===== config.mk =====
export PLATFORM = ihp-sg13g2
export DESIGN_NAME = seg_scan_drv
export DESIGN_NICKNAME = d
export VERILOG_FILES = /design/src/rtl/seg_pkg.sv /design/src/rtl/seg_hex_dec.sv /design/src/rtl/seg_scan_drv.sv
export SDC_FILE = /design/constraint.sdc
export NUM_CORES = 1
export LEC_CHECK = 0
export ABC_AREA = 0
export BUFFER_PORTS_ARGS = -buffer_cell sg13g2_buf_2
export CELL_PAD_IN_SITES_DETAIL_PLACEMENT = 0
export CELL_PAD_IN_SITES_GLOBAL_PLACEMENT = 1
export CORE_AREA = 20 20 160 163
export CTS_BUF_LIST = sg13g2_buf_4 sg13g2_buf_8
export DETAILED_ROUTE_END_ITERATION = 10
export DIE_AREA = 0 0 180 183
export PLACE_DENSITY = 0.82
export SETUP_SLACK_MARGIN = 0.02
export SLEW_MARGIN = 0
export SYNTH_ARGS = -nofsm -noshare
export SYNTH_HDL_FRONTEND = slang
export SYNTH_SLANG_ARGS = --single-unit
export TNS_END_PERCENT = 10

===== constraint.sdc =====
create_clock -name CLK_50M -period 1.5 [get_ports CLK_50M]
set_clock_uncertainty 0.2 [all_clocks]
set_input_delay 0.075 -clock CLK_50M [delete_from_list [all_inputs] [get_ports CLK_50M]]
set_output_delay 0.075 -clock CLK_50M [all_outputs]
set_load 0.03 [all_outputs]

===== src/rtl/seg_pkg.sv =====
// Shared constants and the hex-to-segment lookup for the multiplexed 7-segment driver.
package seg_pkg;

    localparam int          DIG_NUM = 6;
    localparam logic [5:0]  SEL_OFF = 6'h3F;
    localparam logic [7:0]  SEG_OFF = 8'hFF;

    // Active-high gfedcba pattern for one hex digit
    function automatic logic [6:0] hex7(input logic [3:0] nib);
        logic [6:0] pat;
        case (nib)
            4'h0: pat = 7'h3F;
            4'h1: pat = 7'h06;
            4'h2: pat = 7'h5B;
            4'h3: pat = 7'h4F;
            4'h4: pat = 7'h66;
            4'h5: pat = 7'h6D;
            4'h6: pat = 7'h7D;
            4'h7: pat = 7'h07;
            4'h8: pat = 7'h7F;
            4'h9: pat = 7'h6F;
            4'hA: pat = 7'h77;
            4'hB: pat = 7'h7C;
            4'hC: pat = 7'h39;
            4'hD: pat = 7'h5E;
            4'hE: pat = 7'h79;
            default: pat = 7'h71;
        endcase
        return pat;
    endfunction

endpackage


===== src/rtl/seg_hex_dec.sv =====
// Combinational nibble to active-high gfedcba segment pattern.
module seg_hex_dec
    import seg_pkg::*;
(
    input  logic [3:0] nib,
    output logic [6:0] pat
);

    assign pat = hex7(nib);

endmodule


===== src/rtl/seg_scan_drv.sv =====
// Six-digit common-anode display scanner with frame-synchronous commit of host writes.
// Define SEG_LZB_EN to blank leading zeros (digit 0 always shown).
module seg_scan_drv
    import seg_pkg::*;
#(
    parameter int SCAN_DIV  = 50_000,
    parameter int BLANK_CYC = 500
) (
    input  logic        CLK_50M,
    input  logic        RST_n,
    input  logic        wr_en,
    input  logic [23:0] wr_data,
    input  logic [5:0]  wr_dp,
    output logic        pend,
    output logic        frame_done,
    output logic [5:0]  SEL,
    output logic [7:0]  SEG
);

    localparam int               CNT_W     = (SCAN_DIV > 1) ? $clog2(SCAN_DIV) : 1;
    localparam logic [CNT_W-1:0] CNT_MAX   = CNT_W'(SCAN_DIV - 1);
    localparam logic [CNT_W-1:0] BLANK_END = CNT_W'(BLANK_CYC);
    localparam logic [2:0]       IDX_MAX   = 3'(DIG_NUM - 1);

    logic [CNT_W-1:0] cnt;
    logic [2:0]       idx;
    logic [23:0]      shadow_data;
    logic [5:0]       shadow_dp;
    logic [23:0]      active_data;
    logic [5:0]       active_dp;

    logic             slot_wrap;
    logic             frame_edge;
    logic [3:0]       nib_p0;
    logic [6:0]       pat_p0;
    logic             lz_blank_p0;
    logic [6:0]       seg7_p0;

    assign slot_wrap  = (cnt == CNT_MAX);
    assign frame_edge = slot_wrap && (idx == IDX_MAX);

    assign nib_p0 = active_data[{idx, 2'b00} +: 4];

    seg_hex_dec u_hex_dec (
        .nib (nib_p0),
        .pat (pat_p0)
    );

`ifdef SEG_LZB_EN
    logic [2:0] lz_top;

    // Highest non-zero digit; everything above it is a leading zero
    always_comb begin
        lz_top = '0;
        for (int i = 1; i < DIG_NUM; i++) begin
            if (active_data[i*4 +: 4] != 4'h0) lz_top = 3'(i);
        end
    end

    assign lz_blank_p0 = (idx > lz_top);
`else
    assign lz_blank_p0 = 1'b0;
`endif

    assign seg7_p0 = lz_blank_p0 ? 7'h7F : ~pat_p0;

    // Scan divider and digit index
    always_ff @(posedge CLK_50M or negedge RST_n) begin
        if (!RST_n) begin
            cnt <= '0;
            idx <= '0;
        end else if (slot_wrap) begin
            cnt <= '0;
            idx <= (idx == IDX_MAX) ? 3'd0 : idx + 3'd1;
        end else begin
            cnt <= cnt + 1'b1;
        end
    end

    // Shadow/active registers; the commit reads the shadow as it was before this edge
    always_ff @(posedge CLK_50M or negedge RST_n) begin
        if (!RST_n) begin
            shadow_data <= '0;
            shadow_dp   <= '0;
            active_data <= '0;
            active_dp   <= '0;
            pend        <= 1'b0;
            frame_done  <= 1'b0;
        end else begin
            frame_done <= frame_edge;
            if (frame_edge && pend) begin
                active_data <= shadow_data;
                active_dp   <= shadow_dp;
            end
            if (wr_en) begin
                shadow_data <= wr_data;
                shadow_dp   <= wr_dp;
                pend        <= 1'b1;
            end else if (frame_edge) begin
                pend <= 1'b0;
            end
        end
    end

    // Registered pin drivers, one cycle behind cnt/idx
    always_ff @(posedge CLK_50M or negedge RST_n) begin
        if (!RST_n) begin
            SEL <= SEL_OFF;
            SEG <= SEG_OFF;
        end else if (cnt < BLANK_END) begin
            SEL <= SEL_OFF;
            SEG <= SEG_OFF;
        end else begin
            SEL <= ~(6'b1 << idx);
            SEG <= {~active_dp[idx], seg7_p0};
        end
    end

endmodule


==> impl_metrics.py, run 1 <==
metrics = {
    "outcome": {
        "run_status": "finished with violations",
        "violations": "fanout limit",
    },
    "final_layout": {
        "area_growth_pct": 26.3,
        "fin_area_sq_um": 9650,
        "antenna-diode-count": 0,
        "fill_cells": 1083,
        "layout-drive-gt1-share_pct": 20.4,
        "finalNetCount": 543,
    },
    "timing": {
        "maxSlewHeadroom_pct": 89.9,
        "drv_slew": 0,
        "setup_ws_ns": 0.0202,
        "rsz0062_at_grt": "true",
        "final_hold_viol_count": 0,
        "worstMarginPinSlew_ns": 0.252,
        "max_freq_ghz": 0.676,
        "min_period_ns": 1.48,
        "period_share_pct": 98.7,
        "drv_fanout": 1,
        "final.setup.tns_ns": 0,
        "finalSetupViolCount": 0,
        "fin_hold_ws_ns": 0.0753,
    },
    "synth": {
        "seq_area_frac_synth_pct": 60.9,
        "syn_area_sq_um": 7640,
        "synth-compound-area-share_pct": 5.94,
        "yosysWarnings": 1,
        "yosysUniqueCellTypes": 30,
        "synth_area_per_cell_sq_um": 22.0,
        "synth_common_cells": "dfrbpq_1 (95), mux2_1 (64), nand2_1 (23)",
        "synth-xor-area-share_pct": 2.85,
        "yosysTopAreaCell": "dfrbpq_1",
        "synthFlopType": "dfrbpq_1",
        "syn-num-nets": 380,
        "synthMuxAreaShare_pct": 15.2,
        "synth_top_area_share_pct": 60.9,
        "synth_comb_area_leader": "multiplexers",
        "ys_ff_latch": 95,
        "synth-simple-area-share_pct": 11.0,
        "yosysMostFrequentCell": "dfrbpq_1",
        "synth_area_leaders": "dfrbpq_1 (61%), mux2_1 (15%), nand2_1 (2.2%)",
        "synthCells": 347,
    },
    "clocking": {
        "cts-buffers-inserted": 17,
        "clk_path_buf_depth": 2,
        "cts_tree": "done",
        "cts_max_level": 4,
        "clkTransAtPathRegs_ns": 0.03,
        "insertion_delay_ns": 0.23,
        "cts.sinks": 95,
        "cts-root-buf": "buf_8",
    },
    "power": {
        "ir_worst_vdd_v": 0.00660,
        "p_leak_nw": 685,
        "powerDensity_nw_per_um2": 532,
        "totalPowerFinal_w": 0.00514,
    },
    "floorplan": {
        "dieArea_sq_um": 32900,
        "core-area_sq_um": 19500,
        "ios": 49,
        "taps": 0,
        "num_rows": 37,
        "die_h_um": 183,
        "initial_core_util_pct": 39.1,
        "dieWidth_um": 180,
    },
    "critical_path": {
        "crit_fanout": 7,
        "slowest_delay_ns": 0.22,
        "path_class": "flop to flop",
        "path_cells": "or4_1, or4_1, nor4_2, nand3_1, buf_8, buf_2, mux2_1",
        "arrival_ns": 1.39,
        "crit_top_cell": "or4_1",
        "critPathTopFamily": "simple AND/OR/NAND/NOR gates",
        "required_ns": 1.41,
        "worstSetupEndpointType": "flop",
        "cpMaxStageDelayCell": "or4_1",
        "worstSetupStartpointType": "flop",
        "cp.buffers_inverters": 2,
        "r2r_slack_ns": 0.02,
    },
    "global_routing": {
        "antenna_found_initial": 0,
        "grt_max_degree": 17,
        "first_global_vias": 3273,
        "gr-total-overflow": 0,
        "track_usage_pct": 5.48,
        "grt_pass1_wl_mm": 20.8,
    },
    "routing": {
        "drt-total-wl_mm": 12.9,
        "viasPerCell": 5.90,
        "drtAntennaViolNets": 0,
        "vias": 3002,
        "drt_iter0_markers": 107,
        "wire_per_inst_um": 25.4,
        "drt_pass1_iterations": 4,
        "drc_errors": 0,
    },
    "place": {
        "pre_cts_slack_ns": -0.0184,
        "dp_hpwl_mm": 9.92,
        "dpl_cell_area_sq_um": 8480,
        "gp_congestion": 0.507,
        "io_buffers": 48,
    },
    "run": {
        "cap_violations": 0,
    },
    "min_path": {
        "hold_path_class": "input pin to flop",
    },
}
==> cell families (layout without fill, tap and decap cells) <==
family,after synthesis,in the layout
flops,95,95
buf+inv,40,202
compound gates,42,42
mux,64,64
xor+xnor,15,15
simple gates,91,91
==> worst register-to-register path: stages, from the launching register on <==
cell and delay, ns:
dfrbpq_1 0.17, or4_1 0.22, or4_1 0.17, nor4_2 0.11
nand3_1 0.14, buf_8 0.12, buf_2 0.09, mux2_1 0.13
==> stage by stage <==
step / util, % / std cells
global route: 49.4 / 509
floorplan: - / 347
global placement: 43.4 / 448
detailed placement: 43.4 / 448
finish: 49.4 / 509
CTS: 49.0 / 507
==> registers in the layout, indices dropped and copies added, names as in the netlist <==
name / count
cnt: 16
active_data: 24
SEL: 6
shadow_dp: 6
active_dp: 6
frame_done: 1
shadow_data: 24
idx: 3
SEG: 8
pend: 1
==> placed cells by master (no fill, tap or decap), types with 5 or more instances in the layout <==
cell type	instances
buf_8	24
nor2_1	12
xnor2_1	10
dfrbpq_2	7
a221oi_1	8
nor2b_1	7
a21oi_1	12
buf_1	57
dfrbpq_1	88
dlygate4sd3_1	35
inv_1	23
a21o_1	7
nor4_1	8
mux2_1	64
and2_1	7
xor2_1	5
buf_2	61
nand2b_1	8
nand2_1	21
o21ai_1	13
==> area by class of cell <==
cell class	count	area, sq um	share of cell area, %
Clock inverter	1	5.44	0.0564
Inverter	23	127	1.32
Sequential cell	95	4670	48.3
Timing Repair Buffer	161	1750	18.1
Multi-Input combinational cell	212	2700	28.0
Clock buffer	17	401	4.15
==> metal layers <==
layer | track usage [%] | wire length (um) | up-vias
Metal5 | 0 | 0 | -
Metal4 | 0 | 183 | 0
Metal3 | 8.99 | 5810 | 50
Metal2 | 13.5 | 6940 | 1340
Metal1 | - | - | 1612
==> power breakdown <==
part	switching, W	internal (W)	total, W
logic	0.0000679	0.000131	0.000199
registers	0.0000310	0.00348	0.00351
clock network	0.000600	0.000827	0.00143
total	0.000699	0.00444	0.00514
==> repair_timing <==
item,4_1_cts,5_1_grt
setup endpoints to repair,33,41
gates resized for setup,11,17
setup buffers,6,2
pin swaps,5,8
endpoints found under the hold margin,31,0
hold buffers,35,0
==> worst paths after layout <==
| path | cells after the start | end | from |
|---|---|---|---|
| worst max-delay path | 7 | active_data[14] | cnt[10] |
| worst min-delay path | 3 | shadow_data[19] | wr_en |
| worst max register to register | 7 | active_data[14] | cnt[10] |
| worst min register to register | 1 | cnt[3] | cnt[3] |
| max in group asynchronous | 4 | shadow_data[8] | RST_n |
| min in group asynchronous | 2 | cnt[0] | RST_n |
No activity file was read; power rests on OpenSTA's default activity.
==> run 2: changes to the inputs <==
PLACE_DENSITY = 0.72   (was 0.82)
==> run 2 against run 1 <==
  * The flow finishes with violations (fanout limit, setup timing)
  * Sequential power barely moved
  * Cell count is 0.59% higher
  * Global-route usage is essentially flat
  * Clock power hardly changed
  * First-iteration DRC count rose by 1.9%
  * Sequential cell count unchanged
  * Routed wire length down 0.63%
  * Fmax is 6.4% lower
  * Cell area grew 0.34%
  * Worst hold slack got worse by 0.029 ns
  * Power shrank 0.19%
  * Highest routed layer unchanged
==> impl_metrics.py, run 2 (same netlist as run 1, synthesis figures left out) <==
metrics = {
    "global_routing": {
        "first_global_vias": 3270,
        "antenna_found_initial": 0,
        "grt_max_degree": 17,
        "gr-total-overflow": 0,
        "track_usage_pct": 5.52,
        "grt_pass1_wl_mm": 20.7,
    },
    "place": {
        "io_buffers": 48,
        "gp_congestion": 0.509,
        "dp_hpwl_mm": 9.81,
        "dpl_cell_area_sq_um": 8490,
    },
    "final_layout": {
        "finalNetCount": 546,
        "final-seq-area_sq_um": 4660,
        "reg.largest.list": "active_data (24), shadow_data (24), cnt (16)",
        "area_growth_pct": 26.8,
        "layout-drive-gt1-share_pct": 20.9,
        "post-route-util_pct": 49.6,
        "fin_area_sq_um": 9690,
        "antenna-diode-count": 0,
        "mostFrequentLayoutCell": "dfrbpq_1",
        "fill_cells": 1101,
        "final_cell_mix": "dfrbpq_1 (92), mux2_1 (64), buf_2 (63), buf_1 (55), dlygate4sd3_1 (35)",
        "multiInputGateArea_sq_um": 2710,
    },
    "clocking": {
        "insertion_delay_ns": 0.23,
        "clk_path_buf_depth": 2,
        "cts-root-buf": "buf_8",
        "clkTransAtPathRegs_ns": 0.03,
        "cts-buffers-inserted": 17,
        "cts.sinks": 95,
        "cts_tree": "done",
        "cts_max_level": 4,
    },
    "critical_path": {
        "arrival_ns": 1.49,
        "slowest_delay_ns": 0.23,
        "path_cells": "or4_1, or4_1, nor4_2, nand3_1, buf_8, buf_8, mux2_1",
        "path_class": "flop to flop",
        "worstSetupStartpointType": "flop",
        "worstSetupEndpointType": "flop",
        "crit_fanout": 8,
        "required_ns": 1.41,
        "rr_worst_depth": 7,
        "cpMaxStageDelayCell": "or4_1",
    },
    "power": {
        "powerDensity_nw_per_um2": 530,
        "ir_worst_vdd_v": 0.00677,
        "p_leak_nw": 682,
    },
    "timing": {
        "final.setup.tns_ns": -2.04,
        "min_period_ns": 1.58,
        "setup_ws_ns": -0.0806,
        "drv_fanout": 1,
        "finalSetupViolCount": 30,
        "max_freq_ghz": 0.633,
        "final_hold_viol_count": 0,
        "period_share_pct": 105,
        "worstMarginPinSlew_ns": 0.247,
        "maxSlewHeadroom_pct": 90.2,
        "rsz0062_at_grt": "true",
        "drv_slew": 0,
    },
    "min_path": {
        "hold_path_class": "input pin to flop",
        "min_path_cells": 3,
    },
    "routing": {
        "vias": 2973,
        "viasPerCell": 5.81,
        "drt-total-wl_mm": 12.8,
        "drtAntennaViolNets": 0,
        "drt_iter0_markers": 109,
        "drc_errors": 0,
        "wire_per_inst_um": 25.1,
        "drt_pass1_iterations": 5,
    },
    "floorplan": {
        "num_rows": 37,
        "initial_core_util_pct": 39.1,
        "core-area_sq_um": 19500,
        "taps": 0,
        "ios": 49,
        "dieWidth_um": 180,
        "die_h_um": 183,
        "dieArea_sq_um": 32900,
    },
    "run": {
        "cap_violations": 0,
    },
    "outcome": {
        "run_status": "finished with violations",
        "violations": "fanout limit, setup timing",
    },
}
-- run 2: cell count changes in the layout (fill, tap and decap cells not counted), sizes merged --
cell  delta
buf      +3
-- run 2: timing repair --
| item | 4_1_cts | 5_1_grt |
|---|---|---|
| endpoints found under the hold margin | 36 | 0 |
| hold buffers | 35 | 0 |
| setup buffers | 5 | 9 |
| pin swaps | 2 | 11 |
| setup endpoints to repair | 29 | 45 |
| gates resized for setup | 9 | 15 |
-- run 2: per-layer routing --
layer / routed length, um / up-vias / track usage, %
Metal1: - / 1625 / -
Metal2: 7080 / 1313 / 14.1
Metal3: 5650 / 35 / 8.66
Metal4: 117 / 0 / 0
Metal5: 0 / - / 0
-- run 2: metrics by stage --
| step | hold slack (ns) | setup WS, ns | total power, W | cells |
|---|---|---|---|---|
| global placement | 0.0638 | -0.0399 | 0.00368 | 445 |
| finish | 0.0467 | -0.0806 | 0.00513 | 512 |
| detailed placement | 0.0650 | -0.0551 | 0.00368 | 445 |
| CTS | 0.0439 | -0.0446 | 0.00516 | 503 |
| floorplan | -0.0280 | -0.0631 | 0.00359 | 347 |
| global route | 0.0229 | -0.168 | 0.00527 | 512 |
-- run 2: final timing paths --
path	from	to	slack [ns]
max	cnt[13]	active_data[6]	-0.08
min	wr_en	shadow_data[17]	0.05
max reg2reg	cnt[13]	active_data[6]	-0.08
min reg2reg	cnt[3]	cnt[3]	0.11
max in group asynchronous	RST_n	active_data[2]	0.40
min in group asynchronous	RST_n	cnt[14]	0.26
-- run 2: cell type report --
| class | count | area share [%] |
|---|---|---|
| Multi-Input combinational cell | 212 | 28.0 |
| Clock buffer | 17 | 4.14 |
| Sequential cell | 95 | 48.1 |
| Inverter | 23 | 1.33 |
| Timing Repair Buffer | 164 | 18.4 |
| Clock inverter | 1 | 0.0562 |
-- run 2: critical path: cells and delay by family, from the launching register on --
kind | cells | cell delay (ns)
and+or+nand+nor | 4 | 0.73
buffers and inverters | 2 | 0.22
DFF | 1 | 0.17
muxes | 1 | 0.13
-- run 2: power by group --
part	switching (W)	total, W	internal [W]
combinational	0.0000662	0.000199	0.000133
clock	0.000592	0.00142	0.000826
sequential	0.0000297	0.00351	0.00348
==> run 3: changes to the inputs <==
BUFFER_PORTS_ARGS = default   (was -buffer_cell sg13g2_buf_2)
DONT_BUFFER_PORTS = 1   (was default)
PLACE_DENSITY = 0.68   (was 0.72)
==> run 3 against run 2 <==
  * Combinational power shrank 39%
  * Critical path depth grew 1
  * Via count shrank 6.4%
  * The flow finishes with violations (hold timing, fanout limit, setup timing)
  * Sequential share of layout area grew 3.3 points
  * Utilization shrank 3.2 points
  * Die area is the same
  * Clock power is essentially flat
==> impl_metrics.py, run 3 (same netlist as run 1, synthesis figures left out) <==
metrics = {
    "outcome": {
        "run_status": "finished with violations",
        "violations": "hold timing, fanout limit, setup timing",
    },
    "floorplan": {
        "die_h_um": 183,
        "ios": 49,
        "dieWidth_um": 180,
        "dieArea_sq_um": 32900,
        "taps": 0,
        "core-area_sq_um": 19500,
        "num_rows": 37,
        "initial_core_util_pct": 39.1,
    },
    "power": {
        "powerDensity_nw_per_um2": 558,
        "p_leak_nw": 719,
        "ir_worst_vdd_v": 0.00409,
    },
    "timing": {
        "finalSetupViolCount": 3,
        "fin_hold_ws_ns": -0.246,
        "worstMarginPinSlew_ns": 0.279,
        "drv_fanout": 1,
        "min_period_ns": 1.55,
        "period_share_pct": 103,
        "final_hold_viol_count": 95,
        "final.setup.tns_ns": -0.0960,
        "rsz0062_at_grt": "true",
        "setup_ws_ns": -0.0512,
        "drv_slew": 0,
        "maxSlewHeadroom_pct": 88.9,
        "max_freq_ghz": 0.645,
    },
    "clocking": {
        "cts_max_level": 4,
        "clk_path_buf_depth": 2,
        "clkTransAtPathRegs_ns": 0.03,
        "cts_tree": "done",
        "hold_buffers": 31,
        "insertion_delay_ns": 0.24,
        "cts-root-buf": "buf_8",
        "cts.sinks": 95,
        "cts-buffers-inserted": 17,
    },
    "global_routing": {
        "grt_pass1_wl_mm": 19.3,
        "track_usage_pct": 5.22,
        "antenna_found_initial": 0,
        "gr-total-overflow": 0,
        "grt_max_degree": 96,
        "first_global_vias": 2956,
    },
    "routing": {
        "wire_per_inst_um": 28.8,
        "viasPerCell": 6.22,
        "drt_iter0_markers": 161,
        "drtAntennaViolNets": 0,
        "vias": 2782,
        "drc_errors": 0,
        "drt_pass1_iterations": 4,
        "drt-total-wl_mm": 12.9,
    },
    "place": {
        "gp_congestion": 0.511,
        "pre_cts_slack_ns": -0.0265,
        "io_buffers": 0,
        "dp_hpwl_mm": 8.71,
    },
    "critical_path": {
        "required_ns": 1.39,
        "cpMaxStageDelayCell": "o21ai_1",
        "slowest_delay_ns": 0.25,
        "worstSetupStartpointType": "flop",
        "path_cells": "buf_8, nand2_2, a21oi_2, o21ai_1, a22oi_1, buf_1, mux2_1, a221oi_1",
        "worstSetupEndpointType": "flop",
        "crit_fanout": 7,
        "arrival_ns": 1.44,
        "path_class": "flop to flop",
    },
    "min_path": {
        "hold_path_class": "input pin to asynchronous set/reset pin",
    },
    "final_layout": {
        "reg.largest.list": "active_data (24), shadow_data (24), cnt (16)",
        "final_cell_mix": "dfrbpq_1 (89), mux2_1 (64), buf_1 (53), dlygate4sd3_1 (31), buf_8 (25)",
        "area_growth_pct": 18.7,
        "finalNetCount": 481,
        "layout-drive-gt1-share_pct": 11.6,
        "antenna-diode-count": 0,
        "mostFrequentLayoutCell": "dfrbpq_1",
    },
    "run": {
        "cap_violations": 0,
    },
}
run 3: worst paths after layout:
check	startpoint	to	slack (ns)	cells after the start
setup / recovery	idx[0]	SEG[6]	-0.05	8
hold / removal	RST_n	cnt[0]	-0.25	0
setup reg to reg	idx[0]	SEG[6]	-0.05	8
hold reg to reg	cnt[3]	cnt[3]	0.09	1
max in group asynchronous	RST_n	active_data[2]	1.27	0
min in group CLK_50M	cnt[3]	cnt[3]	0.09	1
run 3: critical path, delay by kind of cell, from the launching register on:
kind,cells,cell delay (ns)
AO/OA/AOI/OAI,4,0.63
flip-flops,1,0.21
buffers and inverters,2,0.21
multiplexers,1,0.12
AND/OR/NAND/NOR,1,0.03
run 3: metrics by stage:
step	std cells	util (%)	hold slack [ns]	total power, W	instance area, sq um
after floorplan	347	-	-0.0280	0.00359	7640
after global placement	386	40.7	-0.0127	0.00360	7960
after detailed placement	386	40.7	-0.00690	0.00360	7960
after CTS	437	45.7	-0.192	0.00510	8920
after global routing	447	46.4	-0.241	0.00520	9070
final	447	46.4	-0.246	0.00506	9070
run 3: report_power, final:
| part | total [W] | switching (W) | internal, W |
|---|---|---|---|
| registers | 0.00351 | 0.0000291 | 0.00348 |
| clock network | 0.00142 | 0.000596 | 0.000826 |
| logic | 0.000121 | 0.0000292 | 0.0000923 |
run 3: per-layer routing:
metal   share of wire [%]  routed length [um]  global-route usage (%)
Metal5                  0                   0                       0
Metal4                1.5                 198                       0
Metal3                 43                5550                    8.29
Metal2                 55                7140                    13.2
run 3: layout make-up:
cell class                 instances  area [sq um]
timing repair buffer              99          1140
clock inverter                     1          5.44
multi-input combinational        212          2730
clock buffer                      17           401
fill                            1093         10500
sequential                        95          4660
inverter                          23           127
run 3: what timing repair did:
item / in CTS / in global routing
setup buffers: 2 / 5
resized for setup: 6 / 19
hold endpoints to repair: 126 / 95
pin swaps: 4 / 13
cloned: 0 / 0
endpoints found under the setup margin: 31 / 39
